### config.mk
export PLATFORM = ihp-sg13g2
export DESIGN_NAME = mc_controller
export DESIGN_NICKNAME = d
export VERILOG_FILES = /design/src/rtl/mc_controller.sv
export SDC_FILE = /design/constraint.sdc
export NUM_CORES = 1
export LEC_CHECK = 0
export BUFFER_PORTS_ARGS = -buffer_cell sg13g2_buf_2
export CORE_AREA = 22 22 85 88
export DETAILED_ROUTE_END_ITERATION = 12
export DIE_AREA = 0 0 107 110
export GPL_TIMING_DRIVEN = 0
export PLACE_DENSITY = 0.51
export SLEW_MARGIN = 10
export SYNTH_ARGS = -nofsm -noshare
export SYNTH_HDL_FRONTEND = slang
export SYNTH_SLANG_ARGS = --single-unit
export TNS_END_PERCENT = 1
### constraint.sdc
create_clock -name clk -period 0.8 [get_ports clk]
set_input_delay 0.16 -clock clk [delete_from_list [all_inputs] [get_ports clk]]
set_output_delay 0.16 -clock clk [all_outputs]
set_load 0.1 [all_outputs]
### src/rtl/mc_controller.sv
// Multi-cycle RV32 control FSM: sequences lw/sw/R/I/beq/jal over a shared memory and ALU.
// Optional MC_MEMREADY_EN adds a memready handshake that stalls FETCH, MEMREAD and MEMWRITE.
module mc_controller #(
    parameter bit HALT_ON_ILLEGAL = 1'b1
) (
    input  logic       clk,
    input  logic       reset,
`ifdef MC_MEMREADY_EN
    input  logic       memready,
`endif
    input  logic [6:0] opcode,
    input  logic [2:0] funct3,
    input  logic       funct7,
    input  logic       zero,
    output logic       pcwrite,
    output logic       adrsrc,
    output logic       memwrite,
    output logic       irwrite,
    output logic [1:0] resultsrc,
    output logic [1:0] alusrca,
    output logic [1:0] alusrcb,
    output logic [1:0] immsrc,
    output logic       regwrite,
    output logic [2:0] aluctrl,
    output logic       halted,
    output logic [3:0] state
);

    localparam logic [3:0] S_FETCH    = 4'd0;
    localparam logic [3:0] S_DECODE   = 4'd1;
    localparam logic [3:0] S_MEMADR   = 4'd2;
    localparam logic [3:0] S_MEMREAD  = 4'd3;
    localparam logic [3:0] S_MEMWB    = 4'd4;
    localparam logic [3:0] S_MEMWRITE = 4'd5;
    localparam logic [3:0] S_EXECUTER = 4'd6;
    localparam logic [3:0] S_EXECUTEI = 4'd7;
    localparam logic [3:0] S_ALUWB    = 4'd8;
    localparam logic [3:0] S_BEQ      = 4'd9;
    localparam logic [3:0] S_JAL      = 4'd10;
    localparam logic [3:0] S_HALT     = 4'd11;

    localparam logic [6:0] OP_LW  = 7'b0000011;
    localparam logic [6:0] OP_SW  = 7'b0100011;
    localparam logic [6:0] OP_R   = 7'b0110011;
    localparam logic [6:0] OP_I   = 7'b0010011;
    localparam logic [6:0] OP_BEQ = 7'b1100011;
    localparam logic [6:0] OP_JAL = 7'b1101111;

    localparam logic [1:0] ALUOP_ADD   = 2'd0;
    localparam logic [1:0] ALUOP_SUB   = 2'd1;
    localparam logic [1:0] ALUOP_FUNCT = 2'd2;

    logic [3:0] r_state;
    logic [3:0] w_next_state;
    logic       w_mem_ok;
    logic       w_pcupdate;
    logic       w_branch;
    logic       w_irwrite;
    logic       w_memwrite;
    logic       w_regwrite;
    logic [1:0] w_aluop;
    logic [2:0] w_funct_ctrl;

`ifdef MC_MEMREADY_EN
    assign w_mem_ok = memready;
`else
    assign w_mem_ok = 1'b1;
`endif

    // NOTE: state registers use non-blocking assignments so every flop samples pre-edge values.
    always_ff @(posedge clk or posedge reset) begin
        if (reset) begin
            r_state <= S_FETCH;
        end else begin
            r_state <= w_next_state;
        end
    end

    // NOTE: each always_comb assigns a default first so no path leaves a signal unassigned (no latches).
    always_comb begin
        w_next_state = r_state;
        case (r_state)
            S_FETCH:    if (w_mem_ok) w_next_state = S_DECODE;
            S_DECODE: begin
                case (opcode)
                    OP_LW, OP_SW: w_next_state = S_MEMADR;
                    OP_R:         w_next_state = S_EXECUTER;
                    OP_I:         w_next_state = S_EXECUTEI;
                    OP_BEQ:       w_next_state = S_BEQ;
                    OP_JAL:       w_next_state = S_JAL;
                    default:      w_next_state = HALT_ON_ILLEGAL ? S_HALT : S_FETCH;
                endcase
            end
            S_MEMADR:   w_next_state = (opcode == OP_SW) ? S_MEMWRITE : S_MEMREAD;
            S_MEMREAD:  if (w_mem_ok) w_next_state = S_MEMWB;
            S_MEMWB:    w_next_state = S_FETCH;
            S_MEMWRITE: if (w_mem_ok) w_next_state = S_FETCH;
            S_EXECUTER: w_next_state = S_ALUWB;
            S_EXECUTEI: w_next_state = S_ALUWB;
            S_ALUWB:    w_next_state = S_FETCH;
            S_BEQ:      w_next_state = S_FETCH;
            S_JAL:      w_next_state = S_ALUWB;
            S_HALT:     w_next_state = S_HALT;
            default:    w_next_state = S_FETCH;
        endcase
    end

    // Memory-state enables fold in memready so a stalled access never commits.
    always_comb begin
        w_pcupdate = 1'b0;
        w_branch   = 1'b0;
        w_irwrite  = 1'b0;
        w_memwrite = 1'b0;
        w_regwrite = 1'b0;
        w_aluop    = ALUOP_ADD;
        adrsrc     = 1'b0;
        resultsrc  = 2'b00;
        alusrca    = 2'b00;
        alusrcb    = 2'b00;
        halted     = 1'b0;
        case (r_state)
            S_FETCH: begin
                w_irwrite  = w_mem_ok;
                w_pcupdate = w_mem_ok;
                alusrcb    = 2'b10;
                resultsrc  = 2'b10;
            end
            S_DECODE: begin
                alusrca = 2'b01;
                alusrcb = 2'b01;
            end
            S_MEMADR: begin
                alusrca = 2'b10;
                alusrcb = 2'b01;
            end
            S_MEMREAD: adrsrc = 1'b1;
            S_MEMWB: begin
                resultsrc  = 2'b01;
                w_regwrite = 1'b1;
            end
            S_MEMWRITE: begin
                adrsrc     = 1'b1;
                w_memwrite = w_mem_ok;
            end
            S_EXECUTER: begin
                alusrca = 2'b10;
                w_aluop = ALUOP_FUNCT;
            end
            S_EXECUTEI: begin
                alusrca = 2'b10;
                alusrcb = 2'b01;
                w_aluop = ALUOP_FUNCT;
            end
            S_ALUWB:    w_regwrite = 1'b1;
            S_BEQ: begin
                alusrca  = 2'b10;
                w_aluop  = ALUOP_SUB;
                w_branch = 1'b1;
            end
            S_JAL: begin
                alusrca    = 2'b01;
                alusrcb    = 2'b10;
                w_pcupdate = 1'b1;
            end
            S_HALT:     halted = 1'b1;
            default:    halted = 1'b0;
        endcase
    end

    always_comb begin
        w_funct_ctrl = 3'b000;
        case (funct3)
            3'b000:  w_funct_ctrl = ((opcode == OP_R) && funct7) ? 3'b001 : 3'b000;
            3'b010:  w_funct_ctrl = 3'b101;
            3'b110:  w_funct_ctrl = 3'b011;
            3'b111:  w_funct_ctrl = 3'b010;
            default: w_funct_ctrl = 3'b000;
        endcase
    end

    always_comb begin
        aluctrl = 3'b000;
        case (w_aluop)
            ALUOP_SUB:   aluctrl = 3'b001;
            ALUOP_FUNCT: aluctrl = w_funct_ctrl;
            default:     aluctrl = 3'b000;
        endcase
    end

    always_comb begin
        immsrc = 2'b00;
        case (opcode)
            OP_SW:   immsrc = 2'b01;
            OP_BEQ:  immsrc = 2'b10;
            OP_JAL:  immsrc = 2'b11;
            default: immsrc = 2'b00;
        endcase
    end

    // Reset forces FETCH combinationally; the enables are masked so nothing commits during it.
    assign pcwrite  = ~reset & (w_pcupdate | (w_branch & zero));
    assign irwrite  = ~reset & w_irwrite;
    assign memwrite = ~reset & w_memwrite;
    assign regwrite = ~reset & w_regwrite;
    assign state    = r_state;

endmodule

==> results of run 1 <==
## routing by layer
metal	global-route usage, %	part of all wire, %	vias up
Metal1	-	-	401
Metal2	11.6	65	344
Metal5	0	0	-
Metal4	0	1.9	0
Metal3	4.68	33	18
## area by class of cell
cell class                      instances  area, um2
Sequential cell                         4        203
Multi-Input combinational cell         67        771
Timing Repair Buffer                   53        849
Clock buffer                            3       27.2
Buffer                                  5       74.4
Fill cell                             233       2080
Inverter                                6       34.5
## cell usage after synthesis (3+ instances only)
library cell	count	area share (%)
a21oi_1	4	3.9
a22oi_1	3	3.5
buf_2	3	3.0
dfrbpq_1	4	21
inv_1	6	3.5
nand2_1	7	5.5
nand2b_1	6	5.9
nor2_1	6	4.7
nor2b_1	4	3.9
nor3_1	8	7.9
nor4_1	3	3.5
o21ai_1	9	8.9
or2_1	3	3.0
## tightest hold or removal path: stages
cell      delay [ns]
buf_2           0.08
nand2b_1        0.04
mux2_1          0.10
o21ai_1         0.05
## cell families (layout without fill, tap and decap cells)
| family | after synthesis | in the layout | synth area share, % |
|---|---|---|---|
| AND/OR/NAND/NOR | 48 | 48 | 49.2 |
| flip-flops | 4 | 4 | 21.3 |
| multiplexers | 1 | 1 | 1.97 |
| buffers and inverters | 11 | 67 | 8.07 |
| AO/OA/AOI/OAI | 16 | 16 | 16.3 |
| XOR/XNOR | 2 | 2 | 3.15 |
## stage by stage
step	setup WS (ns)	setup TNS, ns	hold WS (ns)
3_3_place_gp	-0.372	-3.76	0.415
6_report	-0.371	-5.00	0.331
3_5_place_dp	-0.433	-5.13	0.405
5_1_grt	-0.441	-6.05	0.348
4_1_cts	-0.322	-4.40	0.326
2_1_floorplan	-0.789	-10.40	0.350
## repair_timing
item | in CTS | in global routing
endpoints found under the setup margin | 21 | 22
resized for setup | 56 | 15
setup buffers | 13 | 4
pin swaps | 13 | 9
## report_power, final
part           internal [mW]  total, mW  switching [mW]
Combinational           1.42       3.50            2.08
Sequential             0.418      0.499          0.0813
Clock                 0.0731      0.125          0.0522
## worst max path at each step
stage	startpoint	endpoint	slack, ns
5_1_grt	state[0]	alusrca[0]	-0.44
2_1_floorplan	state[1]	aluctrl[0]	-0.79
4_1_cts	state[3]	pcwrite	-0.32
3_3_place_gp	opcode[2]	aluctrl[0]	-0.37
3_5_place_dp	state[0]	pcwrite	-0.43
6_report	state[3]	alusrca[1]	-0.37
==> run metrics, run 1 <==
number of flip-flops under the largest register name=4; Tmin final=between 1 and 1.5 ns; Clock Tree Root=buf_2; count of input and output buffers=34; Die W=approximately 110 um; clock buffer count from CTS=3; wire length of the first global-routing pass=about 5000 um; unrepaired setup endpoints after global routing=true; hold_buf cts=0; crit path capture type=output port; hold crit path type=primary input to register; peak ir drop on the vdd network=15.6 mV; GRT Overall Usage=between 3 and 4%; most common cell after layout, fill and taps aside=buf_8; worst path arrival time=~1.0 ns; upper clock frequency limit=around 850 MHz; synthesized netlist cell count=82; worst skew pair latency=approximately 0.14 ns; antenna violations before repair=0; destination of the worst hold path=state[0]; Ports=35; run status=finished with violations; Row Count=17; number of placed instances, taps included=120; nets@finish=154; Final period util=146%; normalized max-slew margin=roughly nine tenths; total global routing overflow=0; total count of max-transition violations in the final report=0; number of nets still failing antenna checks after routing=0; CTS sink count=4; Yosys Warn Count=1; placer's final routability congestion estimate=roughly 0.5; worst path cell trace=buf_8 -> buf_16 -> buf_1 -> nand2b_1 -> o21ai_1 -> buf_8; TritonCTS clock tree=done; total length of routed wires=roughly 3600 um; Finished Core Util=48.5%; standard cell area after detailed placement=between 0.001 and 0.0015 mm2; highest-delay cell along the critical path=dfrbpq_2; Worst R2R Setup Slack=-0.30 ns; largest net degree at the start of global routing=9; net count after synthesis=96; Starting DRT DRC Count=66; vias in the first global route=roughly 740; Critical Path Start Type=register; hold path startpoint=opcode[4]; leakage power of the design=155 nW; Synth Area per Inst=~11 um2; worst flop-to-flop path endpoint=state[1]; Power Dens Cells=2100 mW/mm2; most frequent cells in the layout=25 x buf_8, 22 x buf_2, 10 x buf_1; number of stages on the worst setup path=6; num tapcells=0; largest fanout of any net on the critical path=6; Max-cap violations=0; violations in the final reports=setup timing; Critical Path Most Common Cell=buf_8; slew at the pin closest to its max-slew limit=roughly 0.22 ns; Metal4 layer wire length in the routed design=~67 um; clock tree skew after final layout=~0.0031 ns; Area Growth Syn to Fin=113%; Setup Crit Path Kind=register to output port; final cell area excluding filler cells=between 0.0015 and 0.002 mm2; detailed-routing wirelength on Metal2=approximately 2300 um; starting density of the core=between 20% and 30%; worst flop-to-flop path startpoint=state[0]; critical path required time=approximately 0.64 ns; Via density=5.53; routed vias=763; kind of cell adding the most delay to the critical path=buffers and inverters; buffers plus inverters on the worst setup path=4; DRC violations left=0; total chip power=between 4 and 5 mW; wire length per cell after detailed routing=about 26 um; htree depth=1; HPWL reported at the end of detailed placement=between 2000 and 3000 um; DIE AREA=~0.012 mm2; number of optimization iterations in the first detailed-route pass=4; setup violators final=21; fin cells=about 140; final hold violations=0; pins over their fanout limit=0; buffer depth of the longest clock path=2; y dimension of the die=about 110 um; logic depth of the worst register-to-register path=10; share of the yosys chip area belonging to registers=between 20% and 30%; smallest setup slack after layout=-0.371 ns; Metal3 routed wirelength=between 1000 and 1500 um; # diodes=0; CORE AREA=0.00404 mm2; dominant register cell in the synthesized netlist=dfrbpq_1; count of unique library cells instantiated by Yosys=25; layout cell share with drive strength beyond 1=56.5%; peak per-stage delay on the critical path=~0.21 ns; summed instance area of the synthesized netlist=slightly above 900 um2; worst hold path depth=4; number of synthesized register bits=4; clock transition at the registers of the reported paths=approximately 0.030 ns
(Power assumes the default switching activity.)
==> run 2: changes to the inputs <==
--- a/config.mk
+++ b/config.mk
@@ -6,5 +6,5 @@
 export NUM_CORES = 1
 export LEC_CHECK = 0
-export BUFFER_PORTS_ARGS = -buffer_cell sg13g2_buf_2
+export BUFFER_PORTS_ARGS = -buffer_cell sg13g2_buf_4
 export CORE_AREA = 22 22 85 88
 export DETAILED_ROUTE_END_ITERATION = 12
==> constraint.sdc (replaced) <==
create_clock -name clk -period 0.8 [get_ports clk]
set_input_delay 0.12 -clock clk [delete_from_list [all_inputs] [get_ports clk]]
set_output_delay 0.12 -clock clk [all_outputs]
set_load 0.1 [all_outputs]
==> run 2 against run 1 <==
  * The flow still finishes with violations (setup timing)
  * Critical path depth unchanged
  * Die area unchanged
  * Worst hold slack got worse by 0.064 ns
  * Maximum frequency increased by 6.1%
  * Routed wire length is 6.1% lower
  * Clock power about the same
  * Largest cell class unchanged
==> run metrics, run 2 (synthesized netlist as in run 1, its figures left out) <==
upper clock frequency limit=906 MHz (+6.1%); worst flop-to-flop path startpoint=state[0]; HPWL reported at the end of detailed placement=2470 um (-1.7%); final setup TNS=-3.80 ns (+1.19 ns); # diodes=0 (unchanged); hold_buf cts=0 (unchanged); Finished Core Util=51.4% (+2.9 points); buffer depth of the longest clock path=2 (unchanged); setup violators final=20 (-4.8%); leakage power of the design=148 nW (-4.1%); Tmin final=1.10 ns (-0.0673 ns); antenna violations before repair=0 (unchanged); layout cell share with drive strength beyond 1=51.4% (-5.1 points); total length of routed wires=3340 um (-6.1%); most frequent cells in the layout=21 x buf_8, 21 x buf_1, 16 x buf_4; Final period util=138% (-8.4 points); DRC violations left=0 (unchanged); FILL cells=232 (-0.43%); smallest setup slack after layout=-0.304 ns (+0.0673 ns); pins over their fanout limit=0 (unchanged); Setup Crit Path Kind=register to output port; largest fanout of any net on the critical path=5 (-1); nets@finish=160 (+3.9%); Power Dens Cells=1980 mW/mm2 (-5.8%); area of combinational cells with multiple inputs=767 um2 (-0.47%); placer's final routability congestion estimate=0.498 (+0.81%); TritonCTS clock tree=done; vias in the first global route=743 (-0.13%); Ports=35 (unchanged); CTS sink count=4 (unchanged); violations in the final reports=setup timing; Clock Tree Root=buf_2; CORE AREA=0.00404 mm2 (unchanged); clock transition at the registers of the reported paths=0.03 ns (about the same); total global routing overflow=0 (unchanged); starting density of the core=22.8% (unchanged); sequential standard cell area=203 um2 (unchanged); worst skew pair latency=0.14 ns (about the same); post-route worst hold slack=0.267 ns (-0.0642 ns); final hold violations=0 (unchanged); worst path arrival time=0.98 ns (-0.03 ns); Row Count=17 (unchanged); y dimension of the die=110 um (unchanged); Area Growth Syn to Fin=125%; num tapcells=0 (unchanged); routed vias=750 (-1.7%); clock buffer count from CTS=3 (unchanged); wire length of the first global-routing pass=4860 um (-1.6%); Die W=107 um (unchanged); Starting DRT DRC Count=34 (-48%); final cell area excluding filler cells=0.00208 mm2 (+6.0%); count of input and output buffers=34 (unchanged); standard cell area after detailed placement=0.00153 mm2 (+14%); htree depth=1 (unchanged); Critical Path Start Type=register; hold crit path type=primary input to async pin; normalized max-slew margin=92.6% (+1.2 points); Via density=5.21 (-5.8%); total count of max-transition violations in the final report=0 (unchanged); largest net degree at the start of global routing=9 (unchanged); run status=finished with violations; wire length per cell after detailed routing=23.2 um (-10%); number of nets still failing antenna checks after routing=0 (unchanged); slew at the pin closest to its max-slew limit=0.186 ns (-0.0302 ns); unrepaired setup endpoints after global routing=true; Max-cap violations=0 (unchanged); critical path required time=0.68 ns (+0.04 ns); clock tree skew after final layout=0.00148 ns (-0.00165 ns); Crit. Startpoint=state[3]; number of optimization iterations in the first detailed-route pass=4 (unchanged); peak ir drop on the vdd network=12.0 mV (-23%); DIE AREA=0.0118 mm2 (unchanged); number of flip-flops under the largest register name=4 (unchanged); crit path capture type=output port; GRT Overall Usage=3.78% (-0.099 points)
[run 2: critical path, cell delays in order, from the launching register on]
cell      delay, ns
dfrbpq_2       0.20
buf_8          0.08
buf_16         0.07
buf_2          0.09
nand2b_1       0.10
o21ai_1        0.15
buf_8          0.15
[run 2: final timing paths]
check                        endpoint  slack [ns]  cells after the start
setup / recovery           alusrca[1]       -0.30                      6
hold / removal               state[3]        0.27                      2
setup reg to reg             state[1]       -0.24                      9
hold reg to reg              state[2]        0.43                      2
max in group asynchronous    state[0]        0.50                      2
min in group clk             state[0]        0.27                      4
[run 2: area by class of cell]
cell class,count,share of cell area [%]
Buffer,4,3.14
Sequential cell,4,9.78
Inverter,6,1.75
Clock buffer,3,1.31
Multi-Input combinational cell,67,36.9
Timing Repair Buffer,60,47.1
[run 2: stage by stage]
stage	total power, mW	setup WS, ns	cells
2_1_floorplan	2.43	-0.749	82
3_3_place_gp	3.11	-0.250	116
3_5_place_dp	3.14	-0.353	120
4_1_cts	3.99	-0.277	140
5_1_grt	4.30	-0.376	144
6_report	4.12	-0.304	144
[run 2: where the power goes]
group	switching (mW)	internal [mW]
sequential	0.0663	0.418
combinational	2.07	1.44
clock	0.0520	0.0731
[run 2: routing by layer]
metal,GRT usage [%],wire length (um),vias up
Metal2,10.9,2140,336
Metal1,-,-,410
Metal4,0,17,0
Metal3,4.94,1180,4
Metal5,0,0,-
[run 2: timing repair]
item                                    CTS  global route
setup buffers                            18             5
endpoints found under the setup margin   21            20
pin swaps                                14            10
gates resized for setup                  40             7
==> run 3: changes to the inputs <==
Settings changed: CTS_CLUSTER_DIAMETER set to 200, SKIP_LAST_GASP set to 1.
==> run 3 against run 2 <==
  * Sequential cell count is the same
  * Clock power is essentially flat
  * Clock skew grew 0.0026 ns
  * Routed wire length shrank 1.1%
  * The flow still finishes with violations (setup timing)
  * Worst hold slack gained 0.0064 ns
  * Non-clock buffer count is the same
  * Critical path type unchanged
  * Global-route usage is essentially flat
  * Utilization shrank 4.0 points
  * Critical endpoint is now aluctrl[1]
  * Register-to-register slack is essentially flat
  * Critical path depth is the same
  * Final area shrank 7.9%
==> run metrics, run 3 (synthesized netlist as in run 1, its figures left out) <==
final hold violations=0 (unchanged); Max-cap violations=0 (unchanged); final cell area excluding filler cells=0.00191 mm2 (-7.9%); Metal3 routed wirelength=1150 um (-2.5%); worst path cell trace=nand3b_1 -> buf_1 -> buf_1 -> buf_1 -> nor3_2 -> buf_8; DRC violations left=0 (unchanged); fin cells=144 (unchanged); y dimension of the die=110 um (unchanged); buffers plus inverters on the worst setup path=4 (unchanged); Area Growth Syn to Fin=108%; normalized max-slew margin=92.1% (-0.52 points); peak ir drop on the vdd network=19.2 mV (+60%); hold crit path type=primary input to register; TritonCTS clock tree=done; number of flip-flops under the largest register name=4 (unchanged); total count of max-transition violations in the final report=0 (unchanged); critical path required time=0.68 ns (about the same); DIE AREA=0.0118 mm2 (unchanged); Via density=5.22 (+0.27%); CTS sink count=4 (unchanged); Starting DRT DRC Count=33 (-2.9%); pins over their fanout limit=0 (unchanged); highest-delay cell along the critical path=dfrbpq_2; smallest setup slack after layout=-0.287 ns (+0.0170 ns); total length of routed wires=3300 um (-1.1%); number of optimization iterations in the first detailed-route pass=4 (unchanged); clock transition at the registers of the reported paths=0.03 ns (about the same); layout cell share with drive strength beyond 1=46.5% (-4.9 points); worst path arrival time=0.97 ns (about the same); leakage power of the design=152 nW (+2.6%); Power Dens Cells=2040 mW/mm2 (+2.9%); upper clock frequency limit=920 MHz (+1.6%); clock tree skew after final layout=0.00411 ns (+0.00262 ns); number of placed instances, taps included=120 (unchanged); clock buffer count from CTS=3 (unchanged); detailed-routing wirelength on Metal2=2100 um (-1.9%); Critical Path Most Common Cell=buf_1; count of input and output buffers=34 (unchanged); Row Count=17 (unchanged); nets@finish=160 (unchanged); Clock Tree Root=buf_2; buffer depth of the longest clock path=2 (unchanged); standard cell area after detailed placement=0.00153 mm2 (unchanged); total chip power=3.91 mW (-5.1%); hold_buf cts=0 (unchanged); kind of cell adding the most delay to the critical path=buffers and inverters; GRT Overall Usage=3.79% (+0.0090 points); violations in the final reports=setup timing; antenna violations before repair=0 (unchanged); # diodes=0 (unchanged); starting density of the core=22.8% (unchanged); num tapcells=0 (unchanged); crit path capture type=output port; most common cell after layout, fill and taps aside=buf_4; unrepaired setup endpoints after global routing=true; vias in the first global route=745 (+0.27%); Setup Crit Path Kind=register to output port; Metal4 layer wire length in the routed design=49 um (+190%); htree depth=1 (unchanged); number of nets still failing antenna checks after routing=0 (unchanged); Ports=35 (unchanged); slew at the pin closest to its max-slew limit=0.199 ns (+0.0130 ns); CORE AREA=0.00404 mm2 (unchanged); HPWL reported at the end of detailed placement=2470 um (unchanged); routed vias=752 (+0.27%); wire length of the first global-routing pass=4900 um (+0.74%); run status=finished with violations; Tmin final=1.09 ns (-0.0170 ns); setup violators final=20 (unchanged); peak per-stage delay on the critical path=0.20 ns (about the same); Final period util=136% (-2.1 points); wire length per cell after detailed routing=22.9 um (-1.1%); Die W=107 um (unchanged); placer's final routability congestion estimate=0.498 (unchanged); largest fanout of any net on the critical path=4 (-1); most frequent cells in the layout=25 x buf_4, 21 x buf_1, 13 x buf_8; total global routing overflow=0 (unchanged); worst skew pair latency=0.14 ns (about the same); Worst R2R Setup Slack=-0.24 ns (about the same); largest net degree at the start of global routing=9 (unchanged); Critical Path Start Type=register
## run 3: changes by cell type in the layout (fill, tap and decap cells not counted), moves of 2 or more
cell    before  now
buf_16       3    1
inv_1        4    6
inv_2        2    0
buf_4       16   25
buf_8       21   13
## run 3: final cells by class
| class | count | area, um2 |
|---|---|---|
| flip-flops and latches | 4 | 203 |
| repair buffers | 60 | 838 |
| multi-input cells | 67 | 748 |
| inverters | 6 | 32.7 |
| plain buffers | 4 | 65.3 |
| fillers | 249 | 2130 |
| clock buffers | 3 | 27.2 |
## run 3: metal layers
metal   vias to the layer above  part of all wire, %  global-route usage [%]
Metal1                      411                    -                       -
Metal4                        0                  1.5                       0
Metal3                        8                   35                    4.97
Metal5                        -                    0                       0
Metal2                      333                   64                    10.9
## run 3: final timing paths
path / depth (start not counted) / to / from
worst min-delay path: 4 / state[0] / opcode[4]
worst max-delay path: 6 / aluctrl[1] / state[3]
max in group asynchronous: 2 / state[0] / reset
worst max register to register: 9 / state[1] / state[0]
min in group asynchronous: 2 / state[2] / reset
worst min register to register: 3 / state[1] / state[1]
## run 3: stage by stage
stage	TNS (ns)	hold slack, ns	util [%]	worst slack (ns)
2_1_floorplan	-9.64	0.310	-	-0.749
3_3_place_gp	-2.25	0.414	37.1	-0.250
3_5_place_dp	-3.59	0.412	37.9	-0.353
4_1_cts	-4.11	0.269	44.9	-0.277
5_1_grt	-5.56	0.275	47.4	-0.355
6_report	-4.18	0.273	47.4	-0.287
## run 3: where the power goes
part | internal (mW) | switching (mW)
Clock | 0.0731 | 0.0521
Sequential | 0.418 | 0.0673
Combinational | 1.27 | 2.03
Total | 1.76 | 2.15
## run 3: repair_timing
item,4_1_cts,5_1_grt
cloned,0,0
setup buffers,18,5
pin swaps,9,6
endpoints found under the setup margin,21,21
gates resized for setup,19,9
## run 3: worst min-delay path, delay by kind of cell
kind | cells | cell delay, ns
muxes | 1 | 0.10
buffers and inverters | 1 | 0.07
AOI/OAI and AO/OA | 1 | 0.05
and+or+nand+nor | 1 | 0.04
